$ cat config.mk
export PLATFORM = ihp-sg13g2
export DESIGN_NAME = y86_decode_regread_flat
export DESIGN_NICKNAME = d
export VERILOG_FILES = /design/src/rtl/y86_pkg.sv /design/src/rtl/y86_decode_regread_if.sv /design/src/rtl/y86_regfile.sv /design/src/rtl/y86_decode_regread.sv /design/src/flat_wrapper.sv
export SDC_FILE = /design/constraint.sdc
export NUM_CORES = 2
export LEC_CHECK = 0
export BUFFER_PORTS_ARGS = -buffer_cell sg13g2_buf_2
export CAP_MARGIN = 20
export CORE_UTILIZATION = 55
export CTS_BUF_LIST = sg13g2_buf_8 sg13g2_buf_16
export DETAILED_ROUTE_END_ITERATION = 12
export PLACE_DENSITY = 0.86
export SETUP_SLACK_MARGIN = 0.1
export SYNTH_ARGS = -nofsm -noshare
export SYNTH_HDL_FRONTEND = slang
export SYNTH_SLANG_ARGS = --single-unit
$ cat constraint.sdc
create_clock -name clk -period 22.4 [get_ports clk]
set_clock_uncertainty 0.15 [all_clocks]
set_input_delay 3.36 -clock clk [delete_from_list [all_inputs] [get_ports clk]]
set_output_delay 3.36 -clock clk [all_outputs]
set_load 0.01 [all_outputs]
$ cat src/rtl/y86_pkg.sv
// Shared constants and types for the Y86-64 decode/register-read slice.
package y86_pkg;

  localparam int unsigned XLEN = 64;
  localparam int unsigned NREG = 15;

  localparam logic [3:0] IHALT   = 4'h0;
  localparam logic [3:0] INOP    = 4'h1;
  localparam logic [3:0] IRRMOVQ = 4'h2;
  localparam logic [3:0] IIRMOVQ = 4'h3;
  localparam logic [3:0] IRMMOVQ = 4'h4;
  localparam logic [3:0] IMRMOVQ = 4'h5;
  localparam logic [3:0] IOPQ    = 4'h6;
  localparam logic [3:0] IJXX    = 4'h7;
  localparam logic [3:0] ICALL   = 4'h8;
  localparam logic [3:0] IRET    = 4'h9;
  localparam logic [3:0] IPUSHQ  = 4'hA;
  localparam logic [3:0] IPOPQ   = 4'hB;

  localparam logic [3:0] RRSP  = 4'h4;
  localparam logic [3:0] RNONE = 4'hF;

  typedef struct packed {
    logic [3:0]      icode;
    logic [3:0]      ifun;
    logic [XLEN-1:0] val_c;
    logic [XLEN-1:0] val_a;
    logic [XLEN-1:0] val_b;
    logic [3:0]      dst_e;
    logic [3:0]      dst_m;
    logic [3:0]      src_a;
    logic [3:0]      src_b;
  } de_reg_t;

  localparam de_reg_t NOP_BUBBLE = '{
    icode: INOP, ifun: 4'h0, val_c: '0, val_a: '0, val_b: '0,
    dst_e: RNONE, dst_m: RNONE, src_a: RNONE, src_b: RNONE
  };

endpackage

$ cat src/rtl/y86_decode_regread_if.sv
// Decode-stage bus: D inputs, forwarding sources, stall/bubble and E outputs.
interface y86_decode_regread_if;
  import y86_pkg::*;

  logic [3:0]      D_icode, D_ifun, D_rA, D_rB;
  logic [XLEN-1:0] D_valC, D_valP;
  logic [3:0]      e_dstE;
  logic [XLEN-1:0] e_valE;
  logic [3:0]      M_dstE, M_dstM;
  logic [XLEN-1:0] M_valE, m_valM;
  logic [3:0]      W_dstE, W_dstM;
  logic [XLEN-1:0] W_valE, W_valM;
  logic            E_stall, E_bubble;
  logic [3:0]      d_srcA, d_srcB;
  logic [3:0]      E_icode, E_ifun;
  logic [XLEN-1:0] E_valC, E_valA, E_valB;
  logic [3:0]      E_dstE, E_dstM, E_srcA, E_srcB;

  modport master (
    output D_icode, D_ifun, D_rA, D_rB, D_valC, D_valP,
    output e_dstE, e_valE, M_dstE, M_valE, M_dstM, m_valM,
    output W_dstE, W_valE, W_dstM, W_valM, E_stall, E_bubble,
    input  d_srcA, d_srcB, E_icode, E_ifun, E_valC, E_valA, E_valB,
    input  E_dstE, E_dstM, E_srcA, E_srcB
  );

  modport slave (
    input  D_icode, D_ifun, D_rA, D_rB, D_valC, D_valP,
    input  e_dstE, e_valE, M_dstE, M_valE, M_dstM, m_valM,
    input  W_dstE, W_valE, W_dstM, W_valM, E_stall, E_bubble,
    output d_srcA, d_srcB, E_icode, E_ifun, E_valC, E_valA, E_valB,
    output E_dstE, E_dstM, E_srcA, E_srcB
  );

endinterface

$ cat src/rtl/y86_regfile.sv
// Architectural register file: 15 x XLEN, two write ports (M over E), two async read ports.
module y86_regfile
  import y86_pkg::*;
(
  input  logic            clk,
  input  logic            rst,
  input  logic [3:0]      wr_dst_e,
  input  logic [XLEN-1:0] wr_val_e,
  input  logic [3:0]      wr_dst_m,
  input  logic [XLEN-1:0] wr_val_m,
  input  logic [3:0]      rd_addr_a,
  output logic [XLEN-1:0] rd_data_a,
  input  logic [3:0]      rd_addr_b,
  output logic [XLEN-1:0] rd_data_b
);

  logic [XLEN-1:0] regs [NREG];

  // Write port M is issued after port E so it wins on a shared destination (popq %rsp).
  always_ff @(posedge clk or posedge rst) begin
    if (rst) begin
      for (int unsigned i = 0; i < NREG; i++) regs[i] <= '0;
    end else begin
      if (wr_dst_e != RNONE) regs[wr_dst_e] <= wr_val_e;
      if (wr_dst_m != RNONE) regs[wr_dst_m] <= wr_val_m;
    end
  end

  // Combinational reads; RNONE reads as zero.
  always_comb begin
    rd_data_a = '0;
    rd_data_b = '0;
    if (rd_addr_a != RNONE) rd_data_a = regs[rd_addr_a];
    if (rd_addr_b != RNONE) rd_data_b = regs[rd_addr_b];
  end

endmodule

$ cat src/rtl/y86_decode_regread.sv
// Y86-64 decode stage: register IDs, forwarded operand read, D/E pipeline register.
module y86_decode_regread
  import y86_pkg::*;
(
  input  logic                 clk,
  input  logic                 rst,
  y86_decode_regread_if.slave  dif
);

  logic [3:0]        src_a, src_b, dst_e, dst_m;
  logic [XLEN-1:0]   rf_a, rf_b, val_a, val_b;
  logic [4:0][3:0]   fwd_dst;
  logic [4:0][XLEN-1:0] fwd_val;
  de_reg_t           de_d, de_q;

  y86_regfile u_regfile (
    .clk       (clk),
    .rst       (rst),
    .wr_dst_e  (dif.W_dstE),
    .wr_val_e  (dif.W_valE),
    .wr_dst_m  (dif.W_dstM),
    .wr_val_m  (dif.W_valM),
    .rd_addr_a (src_a),
    .rd_data_a (rf_a),
    .rd_addr_b (src_b),
    .rd_data_b (rf_b)
  );

  // Index 0 is the highest-priority forwarding source.
  assign fwd_dst = {dif.W_dstE, dif.W_dstM, dif.M_dstE, dif.M_dstM, dif.e_dstE};
  assign fwd_val = {dif.W_valE, dif.W_valM, dif.M_valE, dif.m_valM, dif.e_valE};

  function automatic logic [XLEN-1:0] forward(input logic [3:0] src,
                                              input logic [XLEN-1:0] rf,
                                              input logic [4:0][3:0] dsts,
                                              input logic [4:0][XLEN-1:0] vals);
    logic [XLEN-1:0] res;
    logic            hit;
    res = rf;
    hit = 1'b0;
    if (src == RNONE) begin
      res = '0;
    end else begin
      for (int unsigned i = 0; i < 5; i++) begin
        if (!hit && dsts[i] == src) begin
          res = vals[i];
          hit = 1'b1;
        end
      end
    end
    return res;
  endfunction

  // Register-ID decode from icode.
  always_comb begin
    src_a = RNONE;
    src_b = RNONE;
    dst_e = RNONE;
    dst_m = RNONE;
    case (dif.D_icode)
      IRRMOVQ: begin src_a = dif.D_rA; dst_e = dif.D_rB; end
      IIRMOVQ: dst_e = dif.D_rB;
      IRMMOVQ: begin src_a = dif.D_rA; src_b = dif.D_rB; end
      IMRMOVQ: begin src_b = dif.D_rB; dst_m = dif.D_rA; end
      IOPQ:    begin src_a = dif.D_rA; src_b = dif.D_rB; dst_e = dif.D_rB; end
      ICALL:   begin src_b = RRSP; dst_e = RRSP; end
      IRET:    begin src_a = RRSP; src_b = RRSP; dst_e = RRSP; end
      IPUSHQ:  begin src_a = dif.D_rA; src_b = RRSP; dst_e = RRSP; end
      IPOPQ:   begin src_a = RRSP; src_b = RRSP; dst_e = RRSP; dst_m = dif.D_rA; end
      default: ;
    endcase
  end

  // Operand selection with five-source forwarding; jXX/call carry valP in valA.
  always_comb begin
    val_b = forward(src_b, rf_b, fwd_dst, fwd_val);
    if (dif.D_icode == IJXX || dif.D_icode == ICALL) val_a = dif.D_valP;
    else                                             val_a = forward(src_a, rf_a, fwd_dst, fwd_val);
    de_d = '{icode: dif.D_icode, ifun: dif.D_ifun, val_c: dif.D_valC,
             val_a: val_a, val_b: val_b, dst_e: dst_e, dst_m: dst_m,
             src_a: src_a, src_b: src_b};
  end

  // D/E pipeline register: bubble beats stall.
  always_ff @(posedge clk or posedge rst) begin
    if (rst)                de_q <= NOP_BUBBLE;
    else if (dif.E_bubble)  de_q <= NOP_BUBBLE;
    else if (!dif.E_stall)  de_q <= de_d;
  end

  assign dif.d_srcA  = src_a;
  assign dif.d_srcB  = src_b;
  assign dif.E_icode = de_q.icode;
  assign dif.E_ifun  = de_q.ifun;
  assign dif.E_valC  = de_q.val_c;
  assign dif.E_valA  = de_q.val_a;
  assign dif.E_valB  = de_q.val_b;
  assign dif.E_dstE  = de_q.dst_e;
  assign dif.E_dstM  = de_q.dst_m;
  assign dif.E_srcA  = de_q.src_a;
  assign dif.E_srcB  = de_q.src_b;

endmodule

$ cat src/flat_wrapper.sv
// flat-port wrapper written by rule: the top's interface ports become plain ports
module y86_decode_regread_flat import y86_pkg::*;
  (clk, rst, dif_D_icode, dif_D_ifun, dif_D_rA, dif_D_rB, dif_D_valC, dif_D_valP, dif_e_dstE, dif_e_valE, dif_M_dstE, dif_M_valE, dif_M_dstM, dif_m_valM, dif_W_dstE, dif_W_valE, dif_W_dstM, dif_W_valM, dif_E_stall, dif_E_bubble, dif_d_srcA, dif_d_srcB, dif_E_icode, dif_E_ifun, dif_E_valC, dif_E_valA, dif_E_valB, dif_E_dstE, dif_E_dstM, dif_E_srcA, dif_E_srcB);
  y86_decode_regread_if dif_i ();
  input  logic clk;
  input  logic rst;
  input wire logic [$bits(dif_i.D_icode)-1:0] dif_D_icode;
  input wire logic [$bits(dif_i.D_ifun)-1:0] dif_D_ifun;
  input wire logic [$bits(dif_i.D_rA)-1:0] dif_D_rA;
  input wire logic [$bits(dif_i.D_rB)-1:0] dif_D_rB;
  input wire logic [$bits(dif_i.D_valC)-1:0] dif_D_valC;
  input wire logic [$bits(dif_i.D_valP)-1:0] dif_D_valP;
  input wire logic [$bits(dif_i.e_dstE)-1:0] dif_e_dstE;
  input wire logic [$bits(dif_i.e_valE)-1:0] dif_e_valE;
  input wire logic [$bits(dif_i.M_dstE)-1:0] dif_M_dstE;
  input wire logic [$bits(dif_i.M_valE)-1:0] dif_M_valE;
  input wire logic [$bits(dif_i.M_dstM)-1:0] dif_M_dstM;
  input wire logic [$bits(dif_i.m_valM)-1:0] dif_m_valM;
  input wire logic [$bits(dif_i.W_dstE)-1:0] dif_W_dstE;
  input wire logic [$bits(dif_i.W_valE)-1:0] dif_W_valE;
  input wire logic [$bits(dif_i.W_dstM)-1:0] dif_W_dstM;
  input wire logic [$bits(dif_i.W_valM)-1:0] dif_W_valM;
  input wire logic [$bits(dif_i.E_stall)-1:0] dif_E_stall;
  input wire logic [$bits(dif_i.E_bubble)-1:0] dif_E_bubble;
  output wire logic [$bits(dif_i.d_srcA)-1:0] dif_d_srcA;
  output wire logic [$bits(dif_i.d_srcB)-1:0] dif_d_srcB;
  output wire logic [$bits(dif_i.E_icode)-1:0] dif_E_icode;
  output wire logic [$bits(dif_i.E_ifun)-1:0] dif_E_ifun;
  output wire logic [$bits(dif_i.E_valC)-1:0] dif_E_valC;
  output wire logic [$bits(dif_i.E_valA)-1:0] dif_E_valA;
  output wire logic [$bits(dif_i.E_valB)-1:0] dif_E_valB;
  output wire logic [$bits(dif_i.E_dstE)-1:0] dif_E_dstE;
  output wire logic [$bits(dif_i.E_dstM)-1:0] dif_E_dstM;
  output wire logic [$bits(dif_i.E_srcA)-1:0] dif_E_srcA;
  output wire logic [$bits(dif_i.E_srcB)-1:0] dif_E_srcB;
  assign dif_i.D_icode = dif_D_icode;
  assign dif_i.D_ifun = dif_D_ifun;
  assign dif_i.D_rA = dif_D_rA;
  assign dif_i.D_rB = dif_D_rB;
  assign dif_i.D_valC = dif_D_valC;
  assign dif_i.D_valP = dif_D_valP;
  assign dif_i.e_dstE = dif_e_dstE;
  assign dif_i.e_valE = dif_e_valE;
  assign dif_i.M_dstE = dif_M_dstE;
  assign dif_i.M_valE = dif_M_valE;
  assign dif_i.M_dstM = dif_M_dstM;
  assign dif_i.m_valM = dif_m_valM;
  assign dif_i.W_dstE = dif_W_dstE;
  assign dif_i.W_valE = dif_W_valE;
  assign dif_i.W_dstM = dif_W_dstM;
  assign dif_i.W_valM = dif_W_valM;
  assign dif_i.E_stall = dif_E_stall;
  assign dif_i.E_bubble = dif_E_bubble;
  assign dif_d_srcA = dif_i.d_srcA;
  assign dif_d_srcB = dif_i.d_srcB;
  assign dif_E_icode = dif_i.E_icode;
  assign dif_E_ifun = dif_i.E_ifun;
  assign dif_E_valC = dif_i.E_valC;
  assign dif_E_valA = dif_i.E_valA;
  assign dif_E_valB = dif_i.E_valB;
  assign dif_E_dstE = dif_i.E_dstE;
  assign dif_E_dstM = dif_i.E_dstM;
  assign dif_E_srcA = dif_i.E_srcA;
  assign dif_E_srcB = dif_i.E_srcB;
  y86_decode_regread u_core (.clk(clk), .rst(rst), .dif(dif_i));
endmodule
Yosys cells after proc, flatten, opt, wreduce, memory -nomap -nowiden
Cells that the tools add are included.
W data, S select, Z words.
{ "word_totals": {"reg_bits": 1176, "latchBits": 0, "ram_bits": 0, "romBits": 0, "inputBits": 488, "output_inout_bits": 224, "elab_cells": 141, "mem_count": 0} }
{ "op_classes": {"n_addsub": 0, "multipliers": 0, "div_mod_pow": 0, "magnitude_cmp": 6, "eq_ne": 27, "shift": 0, "muxes": 55, "bitwise": 4, "n_reduce_logical": 25} }
{ "ops": {"columns": ["cell", "count"], "rows": [
  ["$bwmux W960", 2],
  ["$mux W960", 2],
  ["$mux W64", 21],
  ["$bmux W64 S4", 2],
  ["$demux W64 S4", 2],
  ["$mux W216", 2],
  ["$eq A4 B4 Y1", 10],
  ["$eq A4 B4 Y1 const B", 6],
  ["$pmux W4 S2", 3],
  ["$ge A5 B5 Y1 const B", 4],
  ["$mux W1", 20],
  ["$not A4 Y5", 4],
  ["$eq A4 B3 Y1 const B", 4],
  ["$ne A4 B4 Y1 const B", 4],
  ["$logic_and A1 B1 Y1", 10],
  ["$lt A5 B1 Y1 const B", 2],
  ["$eq A4 B2 Y1 const B", 2],
  ["$logic_not A1 Y1", 8],
  ["$reduce_or A4 Y1", 2],
  ["$reduce_or A3 Y1", 2],
  ["$mux W4", 1],
  ["$reduce_or A2 Y1", 2],
  ["$ne A2 B1 Y1 const B", 1],
  ["$logic_or A1 B1 Y1", 1]
]} }

Longest topological paths before layout
{ "depth": {"ltp_word": 29, "mapped_depth": 19, "mapped_depth_nobuf": 10} }

Hierarchy
A second synthesis with hierarchy kept.
{ "hier_totals": {"hier_cells": 9466, "area_unflattened_um2": 156256.1} }
{ "by_module_without_submodules": {"columns": ["mod", "instances", "cells_each", "area_each_um2", "seq_area_each_um2"], "rows": [
  ["y86_regfile", 1, 7107, 125187.8, 47029.2],
  ["y86_decode_regread", 1, 2359, 31068.3, 10581.6]
]} }

Worst setup path after synthesis
Ideal clock, no wire load.
{ "synth_timing": {"path_kind": "input -> output", "start": "input port dif_D_icode[0]", "end": "output port dif_d_srcB[2]", "t_arrival_ns": 4.280, "t_required_ns": 18.890, "setup_slack_ns": 14.610, "cell_stages": 10, "path_cell_list": "buf_4 and2_1 buf_4 nor3_2 buf_8 inv_8 buf_4 buf_4 buf_4 buf_2"} }
{ "synth_between": {"elab_chain_len": 3} }
{ "synth_rtl": {"columns": ["item", "line_no", "rtl"], "rows": [
  ["start: declaration", "flat_wrapper.sv:7", "input wire logic [$bits(dif_i.D_icode)-1:0] dif_D_icode;"],
  ["$eq A4 B4 Y1 or $eq A4 B3 Y1 (tied branches)", "y86_decode_regread.sv:60", "case (dif.D_icode)"],
  ["$reduce_or A4 Y1 (no line) or $reduce_or A3 Y1 (tied branches)", null, null],
  ["$pmux W4 S2 (*)", "y86_decode_regread.sv:60", null],
  ["end: declaration", "flat_wrapper.sv:26", "output wire logic [$bits(dif_i.d_srcB)-1:0] dif_d_srcB;"]
]} }
Every way passes the cells marked *; elsewhere a longest branch is shown, timed or not.

Worst setup path in the final report
{ "layout_timing": {"start": "input port dif_D_icode[0]", "end": "output port dif_d_srcA[3]"} }
{ "layout_between": {"elab_chain_len": 3} }
{ "layout_rtl": {"columns": ["item", "line_no", "rtl"], "rows": [
  ["$eq A4 B3 Y1, or another cell as far along", "y86_decode_regread.sv:60", null],
  ["$reduce_or A4 Y1 (no line) or $reduce_or A2 Y1 (tied branches)", null, null],
  ["$pmux W4 S2 (*)", "y86_decode_regread.sv:60", null],
  ["end: declaration", "flat_wrapper.sv:25", "output wire logic [$bits(dif_i.d_srcA)-1:0] dif_d_srcA;"]
]} }
Marked as above.

==> flow_metrics.tcl <==
set metrics [dict create \
    status "finished, violations left" \
    violations "fanout limit" \
    n_fill_cell 12800 \
    final_common_cell "buf_1" \
    numClockSinks 1176 \
    synth-seq-area-share_pct 40.1 \
    synth_compound_gate_area_share_pct 26.7 \
    dr_total_vias 90600 \
    ys_types 42 \
    mostFrequentLayoutCells "1746 x buf_1, 1668 x a21oi_1, 1393 x o21ai_1, 1176 x dfrbpq_1, 939 x nor2_1" \
    ant_nets 0 \
    area.growth.synth_to_final_pct 11.6 \
    synthMuxAreaShare_pct 4.73 \
    start_kind "input pin" \
    yosys_warnings 1 \
    die_area_um2 299000 \
    overflow 0 \
    vdd_drop_max_v 0.00606 \
    hpwl_um 377000 \
    coreArea_um2 259000 \
    cts_hold_buffers 0 \
    worst_pin_slew_ns 1.40 \
    cts_buffers 196 \
    taps 0 \
    fmaxAchievable_mhz 120 \
    drc 0 \
    hold_violations 0 \
    grt_pass1_wl_um 675000 \
    cp_data_required_time_ns 18.89 \
    gp_congestion 0.636 \
    synth_xor_area_share_pct 0.172 \
    hold_ws_ns 0.137 \
    dieWidth_um 546 \
    hold_class "flip-flop to flip-flop" \
    yosys_most_used_dff "dfrbpq_1" \
    period_needed_ns 8.36 \
    grt_usage_pct 19.5 \
    p_leak_nw 7250 \
    drt-initial-drc-count 11100 \
    grt_max_degree 17 \
    cts_max_level 5 \
    final_core_util_pct 62.0 \
    rsz0062_at_grt "false" \
    cp-end-kind "primary output" \
    ios 712 \
    slew_violations 0 \
    antenna_found_initial 3 \
    period_share_pct 37.3 \
    cp_common_cell "buf_1" \
    critPathMaxStageDelay_ns 0.39 \
    rows 134 \
    synth.net_count 10800 \
    initial_core_util_pct 55.6 \
    clockBufferDepth 4 \
    slowest_stage "nand2_1" \
    slew_headroom_pct 44.3 \
    power_density_nw_per_um2 41.8 \
    crit_family "buffers and inverters" \
    synth_top_cell_by_area "dfrbpq_1" \
    crit_arrival_ns 4.85 \
    synth_top_area_share_pct 40.1 \
    path_max_fanout 8 \
    clkTransAtPathRegs_ns 0.02 \
    clock-root-buffer "buf_16" \
    cp_num_buf_inv 6 \
    ctsResizeCount 0 \
    finalSetupViolCount 0 \
    grt_pass1_vias 82200 \
    synth_comb_area_leader "compound AO/OA/AOI/OAI gates" \
    routedWlPerCell_um 40.7 \
    critPathKind "input pin to primary output" \
    num-nets-final 12100 \
    cts_setup_buffers 0 \
    via_per_inst 7.78 \
    synth_simple_gate_area_share_pct 18.7 \
    path_cells "buf_2 -> buf_1 -> buf_1 -> buf_1 -> a22oi_1 -> nand2_1 -> inv_4 -> buf_2" \
    dieHeight_um 546 \
    cts_tree "done" \
    fanout_violations 1 \
    tns_ns 0 \
    cap_violations 0 \
    drt_wl_total_um 473000 \
    port_buffers 711 \
    clk_latency_ns 0.44 \
    synth.cell_area_um2 144000 \
    syn_avg_cell_area_um2 14.0 \
    ys_top_cells_by_area "dfrbpq_1 40%, a21oi_1 11%, o21ai_1 8.8%, a221oi_1 4.7%, nor2_1 4.7%" \
    first_pass_iters 6 \
    synth_seq_cells 1176 \
    layout-drive-gt1-share_pct 8.15 \
    syn_inst 10300 \
]
## sequential cells by signal (all words and copies together) (netlist names)
register / cells
u_core.dif.E_dstE: 4
u_core.dif.E_dstM: 4
u_core.dif.E_icode: 4
u_core.dif.E_ifun: 4
u_core.dif.E_srcA: 4
u_core.dif.E_srcB: 4
u_core.dif.E_valA: 64
u_core.dif.E_valB: 64
u_core.dif.E_valC: 64
u_core.u_regfile.regs: 960
## synth_stat cells, types with 16 or more instances
cell type  count
a21o_1        64
a21oi_1     1668
a221oi_1     470
a22oi_1      274
and2_1        93
buf_1        877
buf_2        241
buf_4         92
buf_8         71
dfrbpq_1    1176
inv_1        331
mux2_1       236
mux4_1        66
nand2_1      905
nand2b_1     145
nand3_1      193
nand3b_1      60
nand4_1       23
nor2_1       939
nor2b_1      702
nor3_1        61
nor4_1        33
o21ai_1     1393
or2_1         64
or3_1         20
xnor2_1       16
## cell type report
| class | count | area (um^2) | share of cell area (%) |
|---|---|---|---|
| diodes | 3 | 16.3 | 0.0102 |
| clock buffers | 209 | 9480 | 5.91 |
| inverters | 337 | 1880 | 1.17 |
| multi-input cells | 7458 | 72300 | 45.1 |
| flip-flops and latches | 1176 | 57600 | 35.9 |
| repair buffers | 2458 | 19100 | 11.9 |
## power by group
group          switching, W  internal [W]
combinational      0.000647      0.000470
sequential         0.000205       0.00332
clock              0.000702       0.00136
## worst min-delay path, cell delays in order (launching register included)
cell	delay, ns
dfrbpq_1	0.17
nand2_1	0.04
o21ai_1	0.04
## per-layer routing
| metal | up-vias | wire length, um | global-route usage (%) |
|---|---|---|---|
| Metal5 | - | 9450 | 0.829 |
| Metal4 | 668 | 70200 | 4.05 |
| Metal3 | 8976 | 206000 | 30.8 |
| Metal2 | 41500 | 187000 | 43.7 |
| Metal1 | 39500 | - | - |
## through the flow
stage                     worst slack [ns]  total power (W)  area (um^2)  instances
final                                14.04          0.00671       160000      11600
after global routing                 13.98          0.00685       160000      11600
after CTS                            14.12          0.00662       160000      11600
after detailed placement             14.13          0.00459       151000      11400
after global placement               14.17          0.00453       151000      11400
after floorplan                       8.82          0.00433       144000      10300
## final timing paths
check                                                 from                          to  slack, ns  cells past startpoint
worst max-delay path                        dif_D_icode[0]               dif_d_srcA[3]      14.04                      8
worst min-delay path                  u_core.dif.E_dstM[2]        u_core.dif.E_dstM[2]       0.14                      2
worst max register to register  u_core.u_regfile.regs[135]        u_core.dif.E_valB[7]      20.66                      8
worst min register to register        u_core.dif.E_dstM[2]        u_core.dif.E_dstM[2]       0.14                      2
max in group asynchronous                              rst  u_core.u_regfile.regs[636]      16.49                     12
min in group asynchronous                              rst  u_core.u_regfile.regs[598]       3.07                      2
## kinds of logic (layout without fill, tap and decap cells)
kind of cell,after synthesis,after routing
compound gates,3869,3869
simple gates,3270,3270
buf+inv,1628,3004
flops,1176,1176
mux,302,302
xor+xnor,17,17
other cells,0,3
Power figures use the tool's default switching activity.
